===== config.mk =====
export PLATFORM = asap7
export DESIGN_NAME = mod_counter
export DESIGN_NICKNAME = d
export VERILOG_FILES = /design/src/rtl/mod_counter.sv
export SDC_FILE = /design/constraint.sdc
export NUM_CORES = 1
export LEC_CHECK = 0
export BUFFER_PORTS_ARGS = -buffer_cell BUFx2_ASAP7_75t_R
export CORE_ASPECT_RATIO = 0.7
export CORE_MARGIN = 2
export CORE_UTILIZATION = 55
export CORNER = TC
export DETAILED_ROUTE_END_ITERATION = 6
export PLACE_DENSITY = 0.88
export SETUP_SLACK_MARGIN = 2.0
export SYNTH_ARGS = -nofsm -noshare
export SYNTH_HDL_FRONTEND = slang
export SYNTH_SLANG_ARGS = --single-unit

===== constraint.sdc =====
# times in ps, capacitances in fF
create_clock -name clock -period 300 [get_ports clock]
set_input_delay 30 -clock clock [delete_from_list [all_inputs] [get_ports clock]]
set_output_delay 30 -clock clock [all_outputs]
set_load 0.5 [all_outputs]

===== src/rtl/mod_counter.sv =====
// Parametrised modulo up/down counter with clear, clamped load, wrap/saturate limits,
// terminal-count flag and registered overflow pulse. Optional prescaler: MOD_COUNTER_PRESCALER_EN.
module mod_counter #(
  parameter int unsigned     WIDTH    = 8,
  parameter longint unsigned MODULUS  = 256,
  parameter bit              SATURATE = 1'b0,
  parameter int unsigned     PRESCALE = 4
) (
  input  logic             clock,
  input  logic             reset_n,
  input  logic             clear,
  input  logic             enable,
  input  logic             up_down,
  input  logic             load,
  input  logic [WIDTH-1:0] load_value,
  output logic [WIDTH-1:0] counter_out,
  output logic             terminal_count,
  output logic             overflow
);

  if (WIDTH < 1 || WIDTH > 32) begin : g_bad_width
    $error("mod_counter: WIDTH out of range");
  end
  if (MODULUS < 2 || MODULUS > (64'd1 << WIDTH)) begin : g_bad_modulus
    $error("mod_counter: MODULUS out of range");
  end
  if (PRESCALE < 2 || PRESCALE > 65536) begin : g_bad_prescale
    $error("mod_counter: PRESCALE out of range");
  end

  // One spare bit so MODULUS = 2**WIDTH is representable in every compare.
  localparam logic [WIDTH:0] MOD_V = MODULUS[WIDTH:0];
  localparam logic [WIDTH:0] ONE   = (WIDTH+1)'(1);
  localparam logic [WIDTH:0] ZERO  = '0;
  localparam logic [WIDTH:0] MAX_V = MOD_V - ONE;

  logic [WIDTH:0] cnt_q, cnt_d, ld_x;
  logic           ovf_d;
  logic           step;

  assign ld_x           = {1'b0, load_value};
  assign counter_out    = cnt_q[WIDTH-1:0];
  assign terminal_count = up_down ? (cnt_q == MAX_V) : (cnt_q == ZERO);

`ifdef MOD_COUNTER_PRESCALER_EN
  localparam int unsigned PS_W  = $clog2(PRESCALE);
  localparam int unsigned PS_M1 = PRESCALE - 1;
  localparam logic [PS_W-1:0] PS_LAST = PS_M1[PS_W-1:0];
  localparam logic [PS_W-1:0] PS_ONE  = PS_W'(1);

  logic [PS_W-1:0] ps_q;
  logic            tick;

  assign tick = enable & (ps_q == PS_LAST);
  assign step = tick;

  // Counts enabled cycles only; clear/load restart the step interval.
  always_ff @(posedge clock or negedge reset_n) begin
    if (!reset_n)            ps_q <= '0;
    else if (clear || load)  ps_q <= '0;
    else if (enable)         ps_q <= tick ? '0 : ps_q + PS_ONE;
  end
`else
  assign step = enable;
`endif

  always_comb begin
    cnt_d = cnt_q;
    ovf_d = 1'b0;
    if (clear) begin
      cnt_d = ZERO;
    end else if (load) begin
      cnt_d = (ld_x > MAX_V) ? MAX_V : ld_x;
    end else if (step) begin
      // A step attempted at the limit in the current direction is an overflow.
      ovf_d = terminal_count;
      if (up_down)
        cnt_d = (cnt_q < MAX_V) ? cnt_q + ONE : (SATURATE ? cnt_q : ZERO);
      else
        cnt_d = (cnt_q > ZERO) ? cnt_q - ONE : (SATURATE ? cnt_q : MAX_V);
    end
  end

  always_ff @(posedge clock or negedge reset_n) begin
    if (!reset_n) begin
      cnt_q    <= ZERO;
      overflow <= 1'b0;
    end else begin
      cnt_q    <= cnt_d;
      overflow <= ovf_d;
    end
  end

endmodule


After elaboration in Yosys (flattened, before gate mapping)
Cells that the tools add are included.
{ "totals": {"ff_bits": 10, "inputBits": 14, "output_inout_bits": 10, "elab_cells": 21} }
{ "classes": {"n_addsub": 2, "magnitude_cmp": 3, "eq_ne": 1, "muxes": 11, "reduce_logical": 2} }
{ "op_table": {"columns": ["cell", "n"], "rows": [
  ["9-bit 2-to-1 mux", 6],
  ["9-bit by 1-bit adder with 9-bit output, second input constant", 1],
  ["9-bit by 8-bit == test with 1-bit output, second input constant", 1],
  ["9-bit by 1-bit greater-than comparator with 1-bit output, second input constant", 1],
  ["9-bit logical NOT", 1],
  ["9-bit by 8-bit less-than comparator with 1-bit output, second input constant", 1],
  ["9-bit by 1-bit subtractor with 9-bit output, second input constant", 1],
  ["8-bit greater-than comparator, second input constant", 1],
  ["8-bit 2-to-1 mux", 1],
  ["1-bit 2-to-1 mux", 4],
  ["3-bit nonzero test", 1]
]} }

Depth between registers and ports, before layout
Gate-level depths: netlist (run 1).
{ "logic_depth": {"word_depth": 6, "mapped_depth": 6, "ltp_nobuf": 4} }

Worst setup path after synthesis (run 1)
OpenSTA, ideal clock, no wires.
{ "synth_timing": {"path_type": "reg2reg", "from": "reg cnt_q[2]", "to": "reg cnt_q[5]", "setup_time_ps": 28.1, "arrival_time_ps": 236.9, "required_time_ps": 271.9, "slack_ps": 35.0, "stages_incl_launch_ff": 7, "path_buffers": 2, "path_cell_list": "DFFASRHQNx1 BUFx6f OR4x1 BUFx6f OR4x1 OA211x2 OAI22x1"} }
{ "synth_via": {"elab_chain_len": 6} }
{ "synth_lines": {"columns": ["element", "line_no", "text"], "rows": [
  ["from (decl)", "37", "logic [WIDTH:0] cnt_q, cnt_d, ld_x;"],
  ["from (signal assigned)", "89", "cnt_q <= cnt_d;"],
  ["9-bit by 1-bit subtractor with 9-bit output, or another cell as far along", "80", "cnt_d = (cnt_q > ZERO) ? cnt_q - ONE : (SATURATE ? cnt_q : MAX_V);"],
  ["9-bit 2-to-1 mux (on tied branches)", "80, 78", null],
  ["9-bit 2-to-1 mux (*)", "77", "if (up_down)"],
  ["9-bit 2-to-1 mux (*)", "74", "end else if (step) begin"],
  ["9-bit 2-to-1 mux (*)", "72", "end else if (load) begin"],
  ["9-bit 2-to-1 mux (*)", "70", "if (clear) begin"]
]} }
Mark *: on every way between the ends. The rest lies on a longest branch, timed or not. The select of a mux whose other input is x is not followed.
A chain may end at the register's enable or synchronous reset.

Worst setup path after layout (run 1)
{ "layout_timing": {"from": "reg cnt_q[0]", "to": "out terminal_count"} }
{ "layout_via": {"elab_chain_len": 2} }
{ "layout_lines": {"columns": ["element", "line_no", "text"], "rows": [
  ["9-bit by 8-bit == test with 1-bit output / 9-bit logical NOT (equally long branches)", "43", "assign terminal_count = up_down ? (cnt_q == MAX_V) : (cnt_q == ZERO);"],
  ["1-bit 2-to-1 mux (*)", "43", null],
  ["to (decl)", "17", "output logic terminal_count,"]
]} }
Mark *: on every way between the ends. The rest lies on a longest branch, timed or not.

==> results.json, run 1 <==
{
  "gp_congestion": 0.531,
  "finalNetCount": 170,
  "period_needed_ps": 288,
  "via_count": 1296,
  "drive_above_1_share_pct": 44.8,
  "path_max_fanout": 10,
  "cts_sinks": 10,
  "fin_cells": 186,
  "tightest_slew_ps": 59.2,
  "arrival_ps": 258,
  "start_kind": "flop",
  "rows": 16,
  "numCtsBuffers": 3,
  "yosys.area.top_type": "DFFASRHQNx1",
  "wl_per_cell_um": 1.94,
  "setup_tns_ps": 0,
  "grt_overflow": 0,
  "drt_pass1_iterations": 3,
  "rsz0062_at_grt": "no",
  "path_clk_slew_ps": 19,
  "drv_cap": 0,
  "yosysMostFrequentCell": "INVx1",
  "wl_um": 360,
  "worstSetupEndpointType": "primary output",
  "cts_max_level": 1,
  "hold_violations": 0,
  "ir_drop_uv": 1430,
  "netlist_area_sq_um": 16.0,
  "port-buffer-count": 23,
  "skew_ps": 2.97,
  "initial_core_util_pct": 58.0,
  "yosysWarnings": 1,
  "cp.required_ps": 270,
  "num-fill-cells": 157,
  "cp-endpoint": "terminal_count",
  "reg2reg_from": "cnt_q[3]$_DFFE_PN0P_",
  "ys_async_sr_fraction_pct": 100,
  "ant_nets": 0,
  "outcome": "finished clean",
  "grt_pass1_wl_um": 566,
  "area_growth_syn_to_layout_pct": 17.0,
  "worst_r2r_path_depth": 4,
  "r2r_slack_ps": 44,
  "n_antenna_cell": 0,
  "cts_root_buffer": "BUFx2",
  "ys_top_cells_by_area": "DFFASRHQNx1, AO211x2, BUFx2",
  "max-clock-path-buffers": 2,
  "drv_slew": 0,
  "synth_seq_area_share_pct": 23.7,
  "setup_viol": 0,
  "final_util_pct": 67.8,
  "clock_latency_ps": 40,
  "power.density_mw_per_mm2": 6330,
  "rr_endpoint": "cnt_q[5]$_DFFE_PN0P_",
  "via_per_inst": 6.97,
  "die-height_um": 8.51,
  "synth.distinct_cells": 36,
  "max_freq_mhz": 3470,
  "ioPinCount": 24,
  "grt_max_degree": 16,
  "syn_area_per_cell_sq_um": 0.125,
  "critPathLaunch": "cnt_q[0]$_DFFE_PN0P_",
  "synth_ff_type": "DFFASRHQNx1",
  "final.period_utilization_pct": 96.0,
  "max_slew_margin_pct": 81.5,
  "p_leak_nw": 12.8,
  "drc": 0,
  "drt_iter0_drc": 22,
  "synthTopCellsByCount": "INVx1, BUFx2, DFFASRHQNx1, NOR2x1, OA211x2",
  "ys_seq_elements": 10,
  "cts_tree": "built",
  "track_usage_pct": 5.01,
  "core_area_sq_um": 27.5,
  "hold_class": "input port to async pin",
  "die_w_um": 10.4,
  "syn_inst": 128,
  "netlist.area_leader.share_pct": 23.7,
  "hpwlAfterDp_um": 291,
  "dp_cells": 178,
  "grt_pass1_vias": 1168,
  "path_class": "flop to primary output",
  "dieArea_sq_um": 88.8
}
final cells by class:
type                    instances  area, sq um  share of cell area (%)
repair buffers                 34         2.74                    14.7
inverters                      18        0.787                    4.22
tie cells                      10        0.437                    2.34
well taps                      32        0.933                    5.00
clock buffers                   3        0.219                    1.17
multi-input cells              79         9.77                    52.3
flip-flops and latches         10         3.79                    20.3
through the flow:
stage	total power (W)	setup WS [ps]	instance area (sq um)	hold WS, ps
3_5_place_dp	0.0000910	33.3	17.7	33.4
2_1_floorplan	0.0000833	35.0	16.4	8.84
4_1_cts	0.000116	5.09	18.4	1.76
5_1_grt	0.000123	4.49	18.7	0.122
3_3_place_gp	0.0000900	37.3	17.7	33.1
6_report	0.000118	12.1	18.7	0.496
sequential cells by signal, indices dropped and copies added (netlist names):
signal,cells
cnt_q,9
overflow,1
placed cells by master (no fill, tap or decap), types with 4 or more instances in the layout:
cell	n
AND2x2	5
AO211x2	5
AO21x1	5
BUFx2	27
BUFx3	8
DFFASRHQNx1	10
INVx1	18
NOR2x1	9
OA211x2	6
OR3x1	4
TIEHIx1	10
kinds of logic (layout without fill, tap and decap cells):
kind of cell,count (synthesis),count (layout),synth area share [%]
AO/OA/AOI/OAI,37,37,33.1
other,1,10,0.274
XOR/XNOR,4,4,4.02
buffers and inverters,38,55,16.0
flip-flops,10,10,23.7
AND/OR/NAND/NOR,38,38,22.9
critical path, cell delays in order (launching register included):
cell and delay [ps]:
DFFASRHQNx1 64, BUFx6f 27, AND5x2 45, AND3x1 32, OA211x2 30, BUFx2 19
repair_timing:
action | 4_1_cts | 5_1_grt
gates resized for setup | 1 | 4
setup buffers | 2 | 2
hold endpoints to repair | 10 | 0
setup endpoints to repair | 1 | 1
hold buffers | 1 | 0
cloned | 0 | 0
worst min-delay path by stage:
stage / end / slack (ps) / start
floorplan: cnt_q[0]$_DFFE_PN0P_ / 9 / reset_n
global placement: cnt_q[6]$_DFFE_PN0P_ / 33 / reset_n
detailed placement: cnt_q[6]$_DFFE_PN0P_ / 33 / reset_n
CTS: cnt_q[6]$_DFFE_PN0P_ / 2 / reset_n
global route: cnt_q[8]$_DFFE_PN0P_ / 0.1 / reset_n
finish: cnt_q[8]$_DFFE_PN0P_ / 0.5 / reset_n
metal layers:
layer,GRT usage (%),wire length [um]
M4,1.53,48
M2,11.2,137
M3,9.47,161
M7,0,0
M5,2.16,12
M6,0,0
report_power, final:
| part | leakage (nW) | internal [W] | switching, W |
|---|---|---|---|
| Sequential | 1.55 | 0.0000306 | 0.00000309 |
| Clock | 0.205 | 0.0000103 | 0.0000130 |
| Combinational | 11.0 | 0.0000313 | 0.0000299 |
| Total | 12.8 | 0.0000722 | 0.0000460 |
No activity file was read; power rests on OpenSTA's default activity.
==> run 2: changes to the inputs <==
--- a/config.mk
+++ b/config.mk
@@ -10,9 +10,11 @@
 export CORE_MARGIN = 2
 export CORE_UTILIZATION = 55
 export CORNER = TC
+export CTS_BUF_LIST = BUFx8_ASAP7_75t_R
 export DETAILED_ROUTE_END_ITERATION = 6
 export PLACE_DENSITY = 0.88
 export SETUP_SLACK_MARGIN = 2.0
+export SKIP_CTS_REPAIR_TIMING = 1
 export SYNTH_ARGS = -nofsm -noshare
 export SYNTH_HDL_FRONTEND = slang
 export SYNTH_SLANG_ARGS = --single-unit
==> run 2 against run 1 <==
Net effect: die area stayed put; global-route usage is 0.072 points lower; via count is 1.2% lower; maximum frequency is 1.8% lower; clock skew is 1.9 ps lower; utilization is 0.69 points higher; flip-flop and latch count stayed put; worst hold slack better by 4.1 ps; final cell count is 0.54% lower; count of clock-buffer cells in the layout stayed put; first-iteration DRC count is 23% higher; highest routed layer unchanged; register-to-register slack better by 2 ps; largest power group unchanged.
==> results.json, run 2 (synthesized netlist as in run 1, its figures left out) <==
{
  "via_count": 1280,
  "dp_slack_ps": 33.3,
  "ant_nets": 0,
  "critPathSlowestCell": "DFFASRHQNx1",
  "cts_root_buffer": "BUFx8",
  "setup_viol": 0,
  "ir_drop_uv": 1920,
  "drive_above_1_share_pct": 44.4,
  "setup_tns_ps": 0,
  "n_antenna_cell": 0,
  "path_max_fanout": 10,
  "p_leak_nw": 13.1,
  "worst_r2r_path_depth": 4,
  "cts_max_level": 1,
  "skew_ps": 1.03,
  "wl_per_cell_um": 1.94,
  "path_class": "flop to primary output",
  "top_regs": "cnt_q: 9 flops, overflow: 1 flops",
  "largest_reg_flops": 9,
  "drv_cap": 0,
  "path_clk_slew_ps": 11,
  "drt_iter0_drc": 27,
  "final-seq-area_sq_um": 3.79,
  "mostFrequentLayoutCells": "BUFx2, INVx1, DFFASRHQNx1, TIEHIx1, NOR2x1",
  "hold_violations": 0,
  "grt_max_degree": 16,
  "cpPeakStageDelay_ps": 61,
  "hpwlAfterDp_um": 291,
  "cp.required_ps": 270,
  "hold_class": "input port to async pin",
  "final.period_utilization_pct": 97.7,
  "drv_slew": 0,
  "fin_area_sq_um": 18.9,
  "path_cells": "BUFx4f > AND5x2 > AND3x1 > OA211x2 > BUFx2",
  "max_slew_margin_pct": 81.2,
  "ioPinCount": 24,
  "via_per_inst": 6.92,
  "r2r_slack_ps": 46,
  "placed_cell_area_sq_um": 17.7,
  "final_common_cell": "BUFx2",
  "grt_overflow": 0,
  "track_usage_pct": 4.94,
  "area_growth_syn_to_layout_pct": 18.2,
  "grt_pass1_vias": 1180,
  "power.density_mw_per_mm2": 7530,
  "wl_um": 359,
  "period_needed_ps": 293,
  "regMostFlops": "cnt_q",
  "tightest_slew_ps": 60.3,
  "max_freq_mhz": 3410,
  "rows": 16,
  "cts_tree": "built",
  "multi_input_area_sq_um": 9.77,
  "drt_pass1_iterations": 2,
  "rr_endpoint": "cnt_q[5]$_DFFE_PN0P_",
  "reg2reg_from": "cnt_q[3]$_DFFE_PN0P_",
  "max-clock-path-buffers": 2,
  "core_area_sq_um": 27.5,
  "clock_latency_ps": 42,
  "port-buffer-count": 23,
  "die_w_um": 10.4,
  "arrival_ps": 263,
  "outcome": "finished clean",
  "gp_congestion": 0.531,
  "dieArea_sq_um": 88.8,
  "drc": 0,
  "initial_core_util_pct": 58.0,
  "cts_sinks": 10,
  "fin_ws_ps": 6.87,
  "numCtsBuffers": 3,
  "start_kind": "flop",
  "finalNetCount": 169,
  "worstSetupEndpointType": "primary output",
  "die-height_um": 8.51,
  "grt_pass1_wl_um": 556,
  "num-fill-cells": 153
}
## run 2: changes by cell type in the layout (fill, tap and decap cells not counted)
| cell | change |
|---|---|
| BUFx2 | -3 |
| BUFx4f | +1 |
| BUFx3 | -1 |
| BUFx8 | +3 |
| BUFx6f | -1 |
## run 2: final cells by class
class                           instances  area share [%]
Clock buffer                            3            2.78
Timing Repair Buffer                   33            13.9
Sequential cell                        10            20.1
Tap cell                               32            4.95
Tie cell                               10            2.32
Inverter                               18            4.17
Multi-Input combinational cell         79            51.8
## run 2: per-layer routing
metal	wire length, um	vias to the layer above	global-route usage (%)
M7	0	-	0
M6	0	0	0
M5	10	0	2.07
M4	44	12	1.71
M3	160	98	9.18
M2	144	682	11.1
M1	-	488	-
## run 2: per-stage QoR
step | util (%) | cells | total power, W | hold slack [ps]
after floorplan | - | 137 | 0.0000833 | 8.84
after global placement | 64.4 | 178 | 0.0000900 | 33.1
after detailed placement | 64.4 | 178 | 0.0000910 | 33.4
after CTS | 66.3 | 181 | 0.000138 | -10.3
after global routing | 68.5 | 185 | 0.000147 | 4.88
final | 68.5 | 185 | 0.000142 | 4.60
## run 2: critical path: cells and delay by family, from the launching register on
kind,cells,cell delay (ps)
simple gates,2,79
buf+inv,2,49
flops,1,61
compound gates,1,30
## run 2: where the power goes
| group | leakage, nW | switching, W | internal (W) |
|---|---|---|---|
| Sequential | 1.55 | 0.00000311 | 0.0000309 |
| Clock | 0.716 | 0.0000141 | 0.0000338 |
| Combinational | 10.8 | 0.0000297 | 0.0000305 |
## run 2: how the worst max path moves through the flow
stage | startpoint | depth (start not counted) | endpoint
global placement | cnt_q[3]$_DFFE_PN0P_ | 4 | cnt_q[5]$_DFFE_PN0P_
detailed placement | cnt_q[3]$_DFFE_PN0P_ | 4 | cnt_q[5]$_DFFE_PN0P_
CTS | cnt_q[1]$_DFFE_PN0P_ | 5 | terminal_count
floorplan | cnt_q[2]$_DFFE_PN0P_ | 6 | cnt_q[5]$_DFFE_PN0P_
global route | cnt_q[0]$_DFFE_PN0P_ | 5 | terminal_count
finish | cnt_q[0]$_DFFE_PN0P_ | 5 | terminal_count
